This design was run with modified .lib files in place of the original ASAP7 PDK's. Gate delays, capacitances and power were changed (see the excerpt below), so these are not the results of the original ASAP7. The PDK's .lef, .gds and wire RC files are unchanged.

`src/rtl/chi_stage.sv`:
```
// Keccak chi step on one 25-bit slice per cycle, with a one-deep output register
// and slice/round tagging for the downstream addRC stage.
module chi_stage #(
   parameter int SLICES = 64,
   parameter int ROUNDS = 24
) (
   input  logic        clk,
   input  logic        rst,
   input  logic        in_valid,
   output logic        in_ready,
   input  logic [24:0] in_slice,
   output logic        out_valid,
   input  logic        out_ready,
   output logic [24:0] out_slice,
   output logic [5:0]  out_line_index,
   output logic [4:0]  out_iteration,
   output logic        out_last,
   output logic        round_done
);

   logic        out_valid_q, out_valid_d;
   logic [24:0] out_slice_q, out_slice_d;
   logic [5:0]  out_line_q, out_line_d;
   logic [4:0]  out_iter_q, out_iter_d;
   logic        out_last_q, out_last_d;
   logic        round_done_q, round_done_d;
   logic [5:0]  slice_cnt_q, slice_cnt_d;
   logic [4:0]  round_cnt_q, round_cnt_d;

   logic        accept, take, slice_end;
   logic [24:0] chi;

   // Each 5-bit row is transformed independently.
   always_comb begin
      chi = '0;
      for (int y = 0; y < 5; y++) begin
         for (int x = 0; x < 5; x++) begin
            chi[x + 5*y] = in_slice[x + 5*y] ^
                           (~in_slice[((x + 1) % 5) + 5*y] & in_slice[((x + 2) % 5) + 5*y]);
         end
      end
   end

   assign in_ready  = ~out_valid_q | out_ready;
   assign accept    = in_valid & in_ready;
   assign take      = out_valid_q & out_ready;
   assign slice_end = (slice_cnt_q == 6'(SLICES - 1));

   always_comb begin
      out_valid_d  = out_valid_q;
      out_slice_d  = out_slice_q;
      out_line_d   = out_line_q;
      out_iter_d   = out_iter_q;
      out_last_d   = out_last_q;
      slice_cnt_d  = slice_cnt_q;
      round_cnt_d  = round_cnt_q;
      round_done_d = take & out_last_q;
      if (accept) begin
         out_valid_d = 1'b1;
         out_slice_d = chi;
         out_line_d  = slice_cnt_q;
         out_iter_d  = round_cnt_q;
         out_last_d  = slice_end;
         slice_cnt_d = slice_end ? 6'd0 : slice_cnt_q + 6'd1;
         if (slice_end)
            round_cnt_d = (round_cnt_q == 5'(ROUNDS - 1)) ? 5'd0 : round_cnt_q + 5'd1;
      end else if (take) begin
         out_valid_d = 1'b0;
      end
   end

   always_ff @(posedge clk) begin
      if (rst) begin
         out_valid_q  <= 1'b0;
         out_slice_q  <= '0;
         out_line_q   <= '0;
         out_iter_q   <= '0;
         out_last_q   <= 1'b0;
         round_done_q <= 1'b0;
         slice_cnt_q  <= '0;
         round_cnt_q  <= '0;
      end else begin
         out_valid_q  <= out_valid_d;
         out_slice_q  <= out_slice_d;
         out_line_q   <= out_line_d;
         out_iter_q   <= out_iter_d;
         out_last_q   <= out_last_d;
         round_done_q <= round_done_d;
         slice_cnt_q  <= slice_cnt_d;
         round_cnt_q  <= round_cnt_d;
      end
   end

   assign out_valid      = out_valid_q;
   assign out_slice      = out_slice_q;
   assign out_line_index = out_line_q;
   assign out_iteration  = out_iter_q;
   assign out_last       = out_last_q;
   assign round_done     = round_done_q;

endmodule

```
`config.mk`:
```
export PLATFORM = asap7
export DESIGN_NAME = chi_stage
export DESIGN_NICKNAME = d
export VERILOG_FILES = /design/src/rtl/chi_stage.sv
export SDC_FILE = /design/constraint.sdc
export NUM_CORES = 1
export LEC_CHECK = 0
export ABC_AREA = 1
export BC_NLDM_LIB_FILES = /design/modified/asap7sc7p5t_AO_RVT_FF_nldm_211120.lib /design/modified/asap7sc7p5t_INVBUF_RVT_FF_nldm_220122.lib /design/modified/asap7sc7p5t_OA_RVT_FF_nldm_211120.lib /design/modified/asap7sc7p5t_SIMPLE_RVT_FF_nldm_211120.lib /design/modified/asap7sc7p5t_SEQ_RVT_FF_nldm_220123.lib
export BUFFER_PORTS_ARGS = -buffer_cell BUFx3_ASAP7_75t_R
export CAP_MARGIN = 20
export CORE_UTILIZATION = 35
export CORNER = BC
export CTS_CLUSTER_DIAMETER = 5
export CTS_CLUSTER_SIZE = 28
export DETAILED_ROUTE_END_ITERATION = 12
export HOLD_SLACK_MARGIN = 3.0
export PLACE_DENSITY = 0.65
export SLEW_MARGIN = 25
export SYNTH_ARGS = -nofsm -noshare
export SYNTH_HDL_FRONTEND = slang
export SYNTH_SLANG_ARGS = --single-unit
```
`constraint.sdc`:
```
# times in ps, capacitances in fF
create_clock -name clk -period 430 [get_ports clk]
set_input_delay 86 -clock clk [delete_from_list [all_inputs] [get_ports clk]]
set_output_delay 86 -clock clk [all_outputs]
set_load 10 [all_outputs]
```
`asap7_excerpts/config.mk`:
```
# Some lines of asap7/config.mk
# The design's config.mk overrides what is set with ?=.
export DONT_USE_CELLS          = *x1p*_ASAP7* *xp*_ASAP7*
export DONT_USE_CELLS          += SDF* ICG*
export IO_PLACER_H             ?= M4
export IO_PLACER_V             ?= M5
export MIN_ROUTING_LAYER       ?= M2
export MIN_CLK_ROUTING_LAYER   ?= M4
export MAX_ROUTING_LAYER       ?= M7
```
`asap7_excerpts/tech.lef`:
```
# Some lines of asap7/lef/asap7_tech_1x_201209.lef
LAYER M1
  TYPE ROUTING ;
  DIRECTION VERTICAL ;
  PITCH 0.036 ;
  WIDTH 0.018 ;
END M1
LAYER M2
  TYPE ROUTING ;
  DIRECTION HORIZONTAL ;
  WIDTH 0.018 ;
  PITCH 0.045 0.036 ;
END M2
LAYER M3
  TYPE ROUTING ;
  DIRECTION VERTICAL ;
  PITCH 0.036 ;
  WIDTH 0.018 ;
END M3
LAYER M4
  TYPE ROUTING ;
  DIRECTION HORIZONTAL ;
  PITCH 0.048 ;
  WIDTH 0.024 ;
END M4
LAYER M5
  TYPE ROUTING ;
  DIRECTION VERTICAL ;
  PITCH 0.048 ;
  WIDTH 0.024 ;
END M5
LAYER M6
  TYPE ROUTING ;
  DIRECTION HORIZONTAL ;
  PITCH 0.064 ;
  WIDTH 0.032 ;
END M6
LAYER M7
  TYPE ROUTING ;
  DIRECTION VERTICAL ;
  PITCH 0.064 ;
  WIDTH 0.032 ;
  TYPE ROUTING ;
  DIRECTION VERTICAL ;
END M7
# Some lines of asap7/lef/asap7sc7p5t_28_R_1x_220121a.lef
SITE asap7sc7p5t
  CLASS CORE ;
  SIZE 0.054 BY 0.270 ;
END asap7sc7p5t
```
`asap7_excerpts/setRC.tcl`:
```
# Some lines of asap7/setRC.tcl
# Resistance in kohm and capacitance in fF, per um of wire. Final timing uses extracted values instead.
set_layer_rc -layer M2 -resistance 4.62311E-02 -capacitance 1.84542E-01
set_layer_rc -layer M3 -resistance 3.63251E-02 -capacitance 1.53955E-01
set_layer_rc -layer M4 -resistance 2.03083E-02 -capacitance 1.89434E-01
set_layer_rc -layer M5 -resistance 1.93005E-02 -capacitance 1.71593E-01
set_layer_rc -layer M6 -resistance 1.18619E-02 -capacitance 1.76146E-01
set_layer_rc -layer M7 -resistance 1.25311E-02 -capacitance 1.47030E-01
set_wire_rc -signal -resistance 3.23151E-02 -capacitance 1.73323E-01
set_wire_rc -clock -resistance 5.13971E-02 -capacitance 1.44549E-01
```
`asap7_excerpts/modified/cells.lib`:
```
/* modified .lib (not the original values) */
/* Excerpt of the modified library that the flow read. It holds, for a selection of cell families,
   the type with the most instances after synthesis of the first run. Some cells of the worst setup
   path after layout of the first run are included. Some of that path's arcs have their delay table,
   with only the index points near the path's slews and loads. The other tables are samples, cut to
   their first index points. All files have the units and conditions of the first. Everything else
   is left out. */
/* /design/modified/asap7sc7p5t_AO_RVT_FF_nldm_211120.lib (modified) */
library (asap7sc7p5t_AO_RVT_FF_nldm_211120) {
  delay_model : table_lookup;
  capacitive_load_unit (1,ff);
  leakage_power_unit : "1pW";
  time_unit : "1ps";
  voltage_unit : "1V";
  nom_voltage : 0.77;
  lu_table_template (delay_template_7x7_x1) {
    variable_1 : input_net_transition;
    variable_2 : total_output_net_capacitance;
  }
  cell (AOI21x1_ASAP7_75t_R) {
    area : 0.11664;
    leakage_power () {
      value : 58.9786;
    }
    pin (Y) {
      direction : output;
      function : "(!A1 * !B) + (!A2 * !B)";
      timing () {
        related_pin : "A1";
        timing_sense : negative_unate;
        timing_type : combinational;
        cell_rise (delay_template_7x7_x1) {
          index_1 ("5, 10, 20");
          index_2 ("0.36, 0.72");
          values ( \
            "4.77451, 5.6035", \
            "5.52668, 6.44826", \
            "6.55577, 7.61692" \
          );
        }
      }
    }
    pin (A1) {
      direction : input;
      capacitance : 1.43816;
    }
    pin (A2) {
      direction : input;
      capacitance : 1.26413;
    }
    pin (B) {
      direction : input;
      capacitance : 1.44028;
    }
  }
}
/* /design/modified/asap7sc7p5t_INVBUF_RVT_FF_nldm_220122.lib (modified) */
library (asap7sc7p5t_INVBUF_RVT_FF_nldm_211120) {
  lu_table_template (delay_template_7x7_x1) {
    variable_1 : input_net_transition;
    variable_2 : total_output_net_capacitance;
  }
  cell (BUFx6f_ASAP7_75t_R) {
    area : 0.1458;
    leakage_power () {
      value : 200.916;
    }
    pin (Y) {
      direction : output;
      function : "A";
      timing () {
        related_pin : "A";
        timing_sense : positive_unate;
        timing_type : combinational;
        cell_rise (delay_template_7x7_x1) {
          index_1 ("5, 10, 20");
          index_2 ("2.88, 5.76");
          values ( \
            "11.1796, 12.8783", \
            "12.7552, 14.4453", \
            "15.2904, 17.0001" \
          );
        }
      }
    }
    pin (A) {
      direction : input;
      capacitance : 1.73311;
    }
  }
  cell (INVx1_ASAP7_75t_R) {
    area : 0.04374;
    leakage_power () {
      value : 36.8563;
    }
    pin (Y) {
      direction : output;
      function : "!A";
    }
    pin (A) {
      direction : input;
      capacitance : 0.881994;
    }
  }
  cell (INVx2_ASAP7_75t_R) {
    area : 0.05832;
    pin (Y) {
      direction : output;
      function : "!A";
      timing () {
        related_pin : "A";
        timing_sense : negative_unate;
        timing_type : combinational;
        cell_fall (delay_template_7x7_x1) {
          index_1 ("80, 160");
          index_2 ("23.04, 46.08");
          values ( \
            "46.494, 70.6154", \
            "60.7561, 91.9459" \
          );
        }
      }
    }
    pin (A) {
      direction : input;
      capacitance : 1.70338;
    }
  }
}
/* /design/modified/asap7sc7p5t_OA_RVT_FF_nldm_211120.lib (modified) */
library (asap7sc7p5t_OA_RVT_FF_nldm_211120) {
  lu_table_template (delay_template_7x7_x1) {
    variable_1 : input_net_transition;
    variable_2 : total_output_net_capacitance;
  }
  power_lut_template (power_template_7x7_x1) {
    variable_1 : input_transition_time;
    variable_2 : total_output_net_capacitance;
  }
  cell (OA21x2_ASAP7_75t_R) {
    area : 0.10206;
    leakage_power () {
      value : 97.0823;
    }
    pin (Y) {
      direction : output;
      function : "(A1 * B) + (A2 * B)";
      timing () {
        related_pin : "A1";
        timing_sense : positive_unate;
        timing_type : combinational;
        cell_rise (delay_template_7x7_x1) {
          index_1 ("20, 40");
          index_2 ("11.52, 23.04, 46.08");
          values ( \
            "29.3442, 42.2411, 67.8136", \
            "32.9946, 45.9173, 71.4848" \
          );
        }
      }
      internal_power () {
        related_pin : "B";
        when : "(!A1 * A2)";
        rise_power (power_template_7x7_x1) {
          index_1 ("5, 10");
          index_2 ("1.44, 2.88");
          values ( \
            "0.183513, 0.192006", \
            "0.178526, 0.186455" \
          );
        }
      }
    }
    pin (A1) {
      direction : input;
      capacitance : 0.754396;
    }
    pin (A2) {
      direction : input;
      capacitance : 0.791158;
    }
    pin (B) {
      direction : input;
      capacitance : 0.776312;
    }
  }
}
/* /design/modified/asap7sc7p5t_SIMPLE_RVT_FF_nldm_211120.lib (modified) */
library (asap7sc7p5t_SIMPLE_RVT_FF_nldm_250407) {
  lu_table_template (delay_template_7x7) {
    variable_1 : input_net_transition;
    variable_2 : total_output_net_capacitance;
  }
  power_lut_template (power_template_7x7) {
    variable_1 : input_transition_time;
    variable_2 : total_output_net_capacitance;
  }
  cell (AND3x1_ASAP7_75t_R) {
    area : 0.08748;
    cell_leakage_power : 38.6894;
    leakage_power () {
      value : 38.6894;
    }
    pin (Y) {
      direction : output;
      function : "(A * B * C)";
      timing () {
        related_pin : "A";
        timing_sense : positive_unate;
        timing_type : combinational;
        cell_rise (delay_template_7x7) {
          index_1 ("5, 10, 20");
          index_2 ("0.72, 1.44, 2.88");
          values ( \
            "17.4775, 20.318, 25.1684", \
            "18.8708, 21.6956, 26.5384", \
            "21.6328, 24.4724, 29.3305" \
          );
        }
      }
    }
    pin (A) {
      direction : input;
      capacitance : 0.93425;
    }
    pin (B) {
      direction : input;
      capacitance : 0.875799;
    }
    pin (C) {
      direction : input;
      capacitance : 0.922946;
    }
  }
  cell (NAND2x1_ASAP7_75t_R) {
    area : 0.08748;
    cell_leakage_power : 93.4692;
    leakage_power () {
      value : 93.4692;
    }
    pin (Y) {
      direction : output;
      function : "(!A) + (!B)";
      timing () {
        related_pin : "B";
        timing_sense : negative_unate;
        timing_type : combinational;
        cell_rise (delay_template_7x7) {
          index_1 ("40, 80, 160");
          index_2 ("0.72, 1.44, 2.88");
          values ( \
            "8.9309, 11.3833, 15.2753", \
            "12.2272, 15.4564, 20.5584", \
            "17.3213, 21.4758, 28.2705" \
          );
        }
      }
    }
    pin (A) {
      direction : input;
      capacitance : 1.33794;
    }
    pin (B) {
      direction : input;
      capacitance : 1.33988;
    }
  }
  cell (NOR2x2_ASAP7_75t_R) {
    area : 0.1458;
    cell_leakage_power : 105.511;
    leakage_power () {
      value : 105.511;
    }
    pin (Y) {
      direction : output;
      function : "(!A * !B)";
      timing () {
        related_pin : "A";
        timing_sense : negative_unate;
        timing_type : combinational;
        cell_rise (delay_template_7x7) {
          index_1 ("5, 10, 20");
          index_2 ("1.44, 2.88, 5.76");
          values ( \
            "8.05905, 10.3343, 14.777", \
            "9.47717, 11.8316, 16.3013", \
            "11.3084, 14.1247, 19.0852" \
          );
        }
      }
    }
    pin (A) {
      direction : input;
      capacitance : 3.18355;
    }
    pin (B) {
      direction : input;
      capacitance : 3.36214;
    }
  }
  cell (OR2x2_ASAP7_75t_R) {
    area : 0.08748;
    cell_leakage_power : 88.6432;
    leakage_power () {
      value : 88.6432;
    }
    pin (Y) {
      direction : output;
      function : "(A) + (B)";
      timing () {
        related_pin : "A";
        timing_sense : positive_unate;
        timing_type : combinational;
        cell_rise (delay_template_7x7) {
          index_1 ("5, 10, 20");
          index_2 ("1.44, 2.88");
          values ( \
            "13.8552, 16.1398", \
            "15.3691, 17.6478", \
            "18.2223, 20.5009" \
          );
        }
      }
    }
    pin (A) {
      direction : input;
      capacitance : 0.643013;
    }
    pin (B) {
      direction : input;
      capacitance : 0.640687;
    }
  }
  cell (XOR2x2_ASAP7_75t_R) {
    area : 0.16038;
    cell_leakage_power : 176.646;
    leakage_power () {
      value : 176.646;
    }
    pin (Y) {
      direction : output;
      function : "(A * !B) + (!A * B)";
      timing () {
        related_pin : "A";
        timing_sense : non_unate;
        timing_type : combinational;
        cell_rise (delay_template_7x7) {
          index_1 ("5, 10");
          index_2 ("1.44, 2.88, 5.76");
          values ( \
            "15.4908, 17.2245, 20.1757", \
            "16.4748, 18.2112, 21.1619" \
          );
        }
      }
      internal_power () {
        related_pin : "B";
        rise_power (power_template_7x7) {
          index_1 ("5, 10");
          index_2 ("1.44, 2.88");
          values ( \
            "1.07641, 1.08766", \
            "1.06622, 1.07974" \
          );
        }
      }
    }
    pin (A) {
      direction : input;
      capacitance : 1.27466;
    }
    pin (B) {
      direction : input;
      capacitance : 1.38463;
    }
  }
}
/* /design/modified/asap7sc7p5t_SEQ_RVT_FF_nldm_220123.lib (modified) */
library (asap7sc7p5t_SEQ_RVT_FF_nldm_220123) {
  lu_table_template (delay_template_7x7) {
    variable_1 : input_net_transition;
    variable_2 : total_output_net_capacitance;
  }
  power_lut_template (passive_power_template_7x1) {
    variable_1 : input_transition_time;
  }
  cell (DFFHQNx1_ASAP7_75t_R) {
    area : 0.2916;
    leakage_power () {
      value : 176.317;
    }
    pin (QN) {
      direction : output;
      function : "IQN";
      timing () {
        related_pin : "CLK";
        timing_sense : non_unate;
        timing_type : rising_edge;
        cell_rise (delay_template_7x7) {
          index_1 ("20, 40");
          index_2 ("0.72, 1.44, 2.88, 5.76");
          values ( \
            "43.5755, 47.4087, 53.6713, 64.1571", \
            "47.8371, 51.6774, 57.9378, 68.4224" \
          );
        }
      }
    }
    pin (CLK) {
      direction : input;
      capacitance : 0.52201;
      internal_power () {
        when : "(!D * !QN)";
        fall_power (passive_power_template_7x1) {
          index_1 ("5, 10, 20");
          values ( \
            "0.963518, 0.955741, 0.948819" \
          );
        }
      }
    }
    pin (D) {
      direction : input;
      capacitance : 0.62135;
    }
    ff (IQN,IQNN) {
      clocked_on : "CLK";
      next_state : "!D";
    }
  }
}
```
Results with the modified .lib:
Word-level counts from Yosys, hierarchy flattened

Index checks and enable logic that the tools add are counted.

Register bits after elaboration: 50
Bits of input ports: 29
Logic and storage cells: 98

Add/sub/neg operators: 2
Equal/unequal tests: 2
Multiplexer cells: 4
Bitwise gates (word level): 80
Reductions and logical operators: 2

Operators with widths:

| kind                  | number |
|---|---|
| $and A1 B1 Y1         | 28 |
| $not A1 Y1            | 26 |
| $xor A1 B1 Y1         | 25 |
| $add A6 B1 Y6 const B | 1 |
| $eq A6 B6 Y1 const B  | 1 |
| $mux W6               | 1 |
| $add A5 B1 Y5 const B | 1 |
| $eq A5 B5 Y1 const B  | 1 |
| $mux W5               | 1 |
| $mux W1               | 2 |
| $reduce_and A2 Y1     | 1 |
| $reduce_bool A2 Y1    | 1 |
| $or A1 B1 Y1          | 1 |

Longest topological paths before layout

Gate-level depths: netlist of the first run.

Depth after elaboration: 4
Gate-level depth with buffers: 7
Gate-level depth less buffers: 7

Worst setup path before layout of the first run

No wires, ideal clock.

Path kind: input port to output port
Start: input out_ready
End: output in_ready
Arrival time: 113.5 ps
Slack: 230.5 ps
Cell stages on the path: 1
Path buffers: 0
Path through: OR2x2

Longest elaborated chain between the ends: 1

Ends and longest elaborated chain:

| item            | line | text |
|---|---|---|
| start, declared | 13   | `input logic out_ready,` |
| $or A1 B1 Y1    | 44   | `assign in_ready = ~out_valid_q \| out_ready;` |
| end, declared   | 10   | `output logic in_ready,` |

No other way between the ends.

Final worst setup path of the first run

Start: register out_valid_q (netlist: out_valid)
End: register slice_cnt_q[0]

Longest elaborated chain between the ends: 3

Ends and longest elaborated chain:

| item                   | line | text |
|---|---|---|
| start, declared        | 21   | `logic out_valid_q, out_valid_d;` |
| start signal, assigned | 83   | `out_valid_q <= out_valid_d;` |
| $not A1 Y1             | 44   |  |
| $or A1 B1 Y1           | 44   |  |
| $and A1 B1 Y1          | 45   | `assign accept = in_valid & in_ready;` |
| end signal, assigned   | 89   | `slice_cnt_q <= slice_cnt_d;` |
| end, declared          | 27   | `logic [5:0] slice_cnt_q, slice_cnt_d;` |

No other way between the ends.
A chain may end at the register's enable or synchronous reset.

The excerpt's cells in the synthesized netlist of the first run

Instances and area:

| library cell     | number | total area (um^2) |
|---|---|---|
| INVx1            | 72     | 3.149 |
| OA21x2           | 70     | 7.144 |
| DFFHQNx1         | 50     | 14.580 |
| NAND2x1          | 39     | 3.412 |
| XOR2x2           | 22     | 3.528 |
| AOI21x1          | 8      | 0.933 |
| OR2x2            | 6      | 0.525 |
| BUFx6f           | 4      | 0.583 |
| NOR2x2           | 3      | 0.437 |
| AND3x1           | 2      | 0.175 |
| INVx2            | 1      | 0.058 |
| other types (13) | 32     | 3.718 |
| all cells        | 309    | 38.243 |

Cell delays on the worst setup path of the routed design of the first run

Extracted parasitics: loads include the wires, and delays are computed at the effective capacitance, not at the whole load.

Path kind: flip-flop to flip-flop
Clock arrival at the launching flip-flop: 44.1 ps

Arcs:

| library cell | pins      | transitions  | input wire delay (ps) | slew at the input (ps) | load capacitance (fF) | arc delay (ps) |
|---|---|---|---|---|---|---|
| DFFHQNx1     | CLK to QN | rise to rise | 0.0                   | 35.1                   | 2.45                  | 54.9 |
| OA21x2       | A1 to Y   | rise to rise | 0.2                   | 27.1                   | 40.79                 | 55.4 |
| INVx2        | A to Y    | rise to fall | 9.3                   | 119.5                  | 36.84                 | 63.6 |
| NAND2x1      | B to Y    | fall to rise | 8.9                   | 114.9                  | 1.01                  | 15.9 |
| AND3x1       | A to Y    | rise to rise | 0.1                   | 17.5                   | 0.68                  | 20.8 |

Arrival time: 273.1 ps
Data required time: 463.1 ps
Slack: 189.9 ps

Results with the modified .lib:
==> results of run 1 <==
routing by layer:
metal  global-route usage, %  up-vias  part of all wire, %
M7                         0        -                    0
M6                         0        0                    0
M5                      1.99        0                  4.8
M4                      2.26       36                  8.2
M3                      9.95      102                   45
M2                      11.7     1270                   42
M1                         -     1055                    -
layout by cell type (no fill, tap or decap), types with 3 or more instances in the layout:
| cell | n |
|---|---|
| INVx1 | 72 |
| OA21x2 | 70 |
| BUFx3 | 68 |
| DFFHQNx1 | 50 |
| NAND2x1 | 39 |
| XOR2x2 | 22 |
| AOI21x1 | 8 |
| OR2x2 | 6 |
| XNOR2x2 | 5 |
| BUFx2 | 5 |
| INVx2 | 3 |
| INVx3 | 3 |
| NOR2x2 | 3 |
| NOR2x1 | 3 |
| NAND3x1 | 3 |
worst register-to-register path: cells and delay by family, from the launching register on:
family | cells | stage delay, ps
AOI/OAI and AO/OA | 1 | 56
buffers and inverters | 1 | 73
DFF | 1 | 55
and+or+nand+nor | 2 | 46
area by class of cell:
type / instances / area share (%)
Tap cell: 76 / 4.85
Timing Repair Buffer: 68 / 13.0
Clock inverter: 2 / 0.255
Multi-Input combinational cell: 170 / 41.2
Sequential cell: 50 / 31.9
Inverter: 76 / 7.49
Clock buffer: 6 / 1.31
state kept, by name (all words and copies together) (netlist names):
name and count:
out_valid 1, slice_cnt_q 6, out_slice 25, out_iteration 5, round_cnt_q 5, out_line_index 6
out_last 1, round_done 1
power breakdown:
part / internal (W) / switching, W / leakage, nW
Combinational: 0.0000492 / 0.0000797 / 19.8
Clock: 0.0000305 / 0.0000590 / 0.417
Sequential: 0.000248 / 0.00000491 / 9.47
Total: 0.000328 / 0.000144 / 29.7
logic make-up after synthesis:
kind of cell	after synthesis	synth area share, %
xor+xnor	27	11.3
buf+inv	89	12.6
flops	50	38.1
compound gates	84	23.1
simple gates	59	14.9
per-stage QoR:
| step | instances | setup slack [ps] | power [W] | instance area, um2 | hold WS [ps] |
|---|---|---|---|---|---|
| after detailed placement | 440 | 143 | 0.000391 | 45.0 | 40.1 |
| final | 448 | 190 | 0.000471 | 45.7 | 41.4 |
| after global routing | 448 | 175 | 0.000483 | 45.7 | 43.7 |
| after floorplan | 309 | 230 | 0.000364 | 38.2 | 39.1 |
| after global placement | 440 | 145 | 0.000391 | 45.0 | 40.0 |
| after CTS | 448 | 194 | 0.000474 | 45.7 | 41.5 |
worst min-delay path by stage:
stage,to,slack (ps)
after detailed placement,out_line_index[1],40
after global placement,round_cnt_q[2],40
final,round_cnt_q[2],41
after global routing,round_cnt_q[2],44
after CTS,round_cnt_q[2],41
after floorplan,round_cnt_q[2],39
==> results by group, run 1 <==
Logic synthesis
  • Most frequent cells after synthesis: INVx1, OA21x2, DFFHQNx1
  • Top cell type by total area after synthesis: DFFHQNx1
  • Number of warnings issued by yosys: 1
  • Net count of the mapped netlist: 338
  • Gate count of the mapped netlist: 309
  • Share of synthesized flip-flops with an asynchronous set or reset: 0%
  • Cell Area, Synth: 38.2 um2
  • Synth Area per Inst: 0.124 um2
  • Number of different library cells in the post-synthesis netlist: 24
  • Portion of the post-synthesis area used by sequential elements: 38.1%
  • Biggest area contributors in the synthesized netlist: DFFHQNx1, OA21x2, XOR2x2
  • Area fraction of the dominant cell type after synthesis: 38.1%
  • Flip-flop and latch count after synthesis: 50
  • Commonest register cell after synthesis: DFFHQNx1
  • Most frequent cell after synthesis: INVx1

Clock network
  • Worst-skew pair later-pin latency: 44 ps
  • TritonCTS clock tree: done
  • Maximum root-to-sink buffer count: 2
  • Clock buffers created by TritonCTS: 5
  • PostCTS Resize Cnt: 0
  • Clock transition at path regs: 35 ps
  • Hold-fix buffers, CTS: 0
  • Setup fix buffers added after clock tree synthesis: 0
  • Clk root buf: BUFx2
  • Level count of the clock H-tree: 2
  • Number of clock sinks: 50

Hold path
  • Min-Delay Startpoint: round_cnt_q[2]
  • Worst hold path type: flip-flop to flip-flop
  • Worst Hold Path Cells: 1

STA
  • Final period util: 55.8%
  • Tightest Pin Transition: 126 ps
  • Final setup vio count: 0
  • Final clock skew: 5.03 ps
  • Worst max-slew margin expressed relative to the limit: 60.8%
  • Number of pins with negative max-slew slack in the final report: 0
  • Timing-limited maximum frequency: 4.17 GHz
  • Unrepaired setup endpoints after global routing: false
  • Sum Neg Setup Slack: 0 ps
  • Number of hold violations in the final report: 0
  • Final critical-path required period: 240 ps

Critical path
  • Crit path largest cell delay: 64 ps
  • Critical path arrival: 273 ps
  • Reg2reg setup slack: 190 ps
  • Total buffers and inverters traversed by the critical path: 1
  • Nature of the critical path endpoint: flip-flop
  • Required arrival time at the worst endpoint: 463 ps
  • Crit path kind: flip-flop to flip-flop
  • Crit. path cell count: 4
  • FF-to-FF Start: out_valid
  • Maximum fanout along the worst path: 40
  • Worst-path cell chain: OA21x2 > INVx2 > NAND2x1 > AND3x1
  • Startpoint types: flip-flop
  • Cell class contributing the biggest share of worst-path delay: buffers and inverters
  • Cell depth of the worst flop-to-flop path: 4
  • Worst r2r dst: slice_cnt_q[0]
  • Crit path capture: slice_cnt_q[0]
  • Crit path max-delay cell type: INVx2
  • Launch point of the critical path: out_valid

Floorplan
  • Placeable core area: 107 um2
  • Floorplan die height: 12.5 um
  • Site row count: 38
  • Initial Util: 35.8%
  • Die Span X: 12.5 um
  • Total I/O pin count: 69
  • Overall die area: 155 um2

Placed design
  • Routability Congestion: 0.528
  • Estimated wirelength of the detail-placed design: 478 um
  • Count of input and output buffers: 68

Run
  • Max cap viols: 0

Final layout
  • Core utilization of the finished layout: 42.8%
  • Register Area: 14.6 um2
  • Layout-stage area growth over the synthesis result: 19.6%
  • Multi-input combinational cell area: 18.9 um2
  • Number of antenna cells inserted: 0
  • Fill cell instance count of the final layout: 570
  • Share of post-route cells with drive strength above 1: 50.8%
  • Final nets: 400

Routing
  • Final wirelength: 644 um
  • M2 Wirelength: 269 um
  • DRC violation count after routing: 0
  • Number of DRC markers in iteration 0: 29
  • M4 wire length: 53 um
  • DR WL M3: 289 um
  • Remaining number of nets flagged by the antenna check after routing: 0
  • Overall via count from detail_route: 2,463
  • Per-cell via count in the routed design: 5.50
  • Router iterations before antenna repair: 4
  • Routed length per instance: 1.44 um

GRT
  • Overall fraction of global-route tracks in use: 5.27%
  • Congestion Overflow GR: 0
  • Maximum number of pins on one net before global-route repair: 42
  • Number of global-route vias before repair: 2,441
  • Wire length of the first global-routing pass: 1070 um

Power
  • Power per Cell Area: 10,300 nW/um2
  • Static leakage power: 29.7 nW
  • Highest ir drop seen on vdd: 3.79 mV

Status
  • Result of the run: finished, final reports clean
(Power assumes the default switching activity.)
==> inputs of run 2 (changes only) <==
- clock period: 430 -> 245 ps (I/O delays scaled with it)
Results with the modified .lib:
==> results by group, run 2 (synthesized netlist as in run 1, its figures left out) <==
Status
  • Result of the run: finished, final reports clean

STA
  • Sum Neg Setup Slack: 0 ps
  • Worst max-slew margin expressed relative to the limit: 64.7%
  • Number of hold violations in the final report: 0
  • Final critical-path required period: 193 ps
  • Unrepaired setup endpoints after global routing: false
  • Final clock skew: 4.85 ps
  • Timing-limited maximum frequency: 5.18 GHz
  • Tightest Pin Transition: 113 ps
  • Final setup vio count: 0
  • Number of pins with negative max-slew slack in the final report: 0
  • Final period util: 78.7%

GRT
  • M2 Use GR: 12.2%
  • Overall fraction of global-route tracks in use: 5.43%
  • Number of global-route vias before repair: 2,503
  • Wire length of the first global-routing pass: 1090 um
  • Global-route track usage on M4: 2.26%
  • Congestion Overflow GR: 0
  • M3 capacity usage during global routing: 10.3%
  • GRT Max-Usage Layer: M2
  • Maximum number of pins on one net before global-route repair: 42

Final layout
  • Layout-stage area growth over the synthesis result: 19.7%
  • Final std cell area, no fill: 45.8 um2
  • Most frequent standard cell in the layout excluding fill and tap cells: INVx1
  • Share of post-route cells with drive strength above 1: 51.1%
  • Commonest cells after routing, fill and taps aside: INVx1, OA21x2, BUFx3
  • Max reg flops: 25
  • Final nets: 402
  • Number of antenna cells inserted: 0

Clock network
  • Hold-fix buffers, CTS: 0
  • Clock transition at path regs: 36 ps
  • Clk root buf: BUFx2
  • Setup fix buffers added after clock tree synthesis: 0
  • Worst-skew pair later-pin latency: 45 ps
  • Clock buffers created by TritonCTS: 5
  • Maximum root-to-sink buffer count: 2
  • TritonCTS clock tree: done
  • Level count of the clock H-tree: 2
  • PostCTS Resize Cnt: 0
  • Number of clock sinks: 50

Routing
  • Per-cell via count in the routed design: 5.52
  • Routed length per instance: 1.43 um
  • Number of DRC markers in iteration 0: 21
  • DRC violation count after routing: 0
  • Final wirelength: 643 um
  • DR WL M3: 279 um
  • M4 wire length: 55 um
  • Remaining number of nets flagged by the antenna check after routing: 0
  • Router iterations before antenna repair: 3
  • M2 Wirelength: 275 um
  • Overall via count from detail_route: 2,483

Critical path
  • Startpoint types: flip-flop
  • Reg2reg setup slack: 70 ps
  • Worst r2r dst: out_line_index[5]
  • Crit path kind: flip-flop to output port
  • Nature of the critical path endpoint: output port
  • Launch point of the critical path: out_valid
  • FF-to-FF Start: out_valid
  • Maximum fanout along the worst path: 3
  • Critical path arrival: 144 ps
  • Cell depth of the worst flop-to-flop path: 4
  • Crit path capture: in_ready
  • Required arrival time at the worst endpoint: 196 ps

Power
  • Power per Cell Area: 17,700 nW/um2
  • Static leakage power: 29.7 nW
  • Highest ir drop seen on vdd: 5.32 mV

Floorplan
  • Overall die area: 155 um2
  • Initial Util: 35.8%
  • Placeable core area: 107 um2
  • Total I/O pin count: 69
  • Die Span X: 12.5 um
  • Site row count: 38
  • Floorplan die height: 12.5 um

Placed design
  • Area after DPL: 45.2 um2
  • Count of input and output buffers: 68
  • Routability Congestion: 0.520
  • Estimated wirelength of the detail-placed design: 487 um

Run
  • Max cap viols: 0

Hold path
  • Worst hold path type: input pin to flip-flop
run 2: cell types whose count changed in the layout (fill, tap and decap cells not counted):
cell and change:
BUFx12 -1, BUFx3 +2, INVx2 -1, INVx3 +1
INVx4 +1
run 2: how the worst min path moves through the flow:
stage / endpoint / depth (start not counted) / from / slack, ps
floorplan: round_cnt_q[2] / 1 / round_cnt_q[2] / 39
global placement: round_cnt_q[2] / 1 / round_cnt_q[2] / 40
detailed placement: round_cnt_q[2] / 1 / round_cnt_q[2] / 40
CTS: round_done / 2 / out_ready / 11
global route: round_done / 2 / out_ready / 10
finish: round_done / 2 / out_ready / 12
run 2: metal layers:
metal / share of wire, % / vias to the layer above
M3: 43 / 114
M2: 43 / 1274
M6: 0 / 0
M7: 0 / -
M1: - / 1059
M4: 8.6 / 36
M5: 5.1 / 0
run 2: stage by stage:
stage / util (%) / cells / hold slack, ps / setup slack [ps] / power, W
after floorplan: - / 309 / 39.1 / 86.6 / 0.000639
after global placement: 42.3 / 442 / 40.0 / 56.9 / 0.000687
after detailed placement: 42.3 / 442 / 40.2 / 58.5 / 0.000687
after CTS: 42.8 / 450 / 10.8 / 50.3 / 0.000817
after global routing: 42.8 / 450 / 10.4 / 45.4 / 0.000833
final: 42.8 / 450 / 12.2 / 52.1 / 0.000811
run 2: worst max-delay path, cell delays in order (launching register included):
cell      delay (ps)
DFFHQNx1          54
OR2x2             22
BUFx3             21
run 2: layout make-up:
cell class / count / area (um2)
repair buffers: 70 / 6.12
well taps: 76 / 2.22
clock buffers: 5 / 0.365
fillers: 579 / 61.1
flip-flops and latches: 50 / 14.6
inverters: 76 / 3.43
clock inverters: 3 / 0.219
multi-input cells: 170 / 18.9
run 2: where the power goes:
group | switching [W] | total [W] | internal [W] | leakage, nW
Sequential | 0.00000860 | 0.000444 | 0.000435 | 9.47
Combinational | 0.000140 | 0.000227 | 0.0000870 | 19.9
Clock | 0.000108 | 0.000141 | 0.0000323 | 0.333
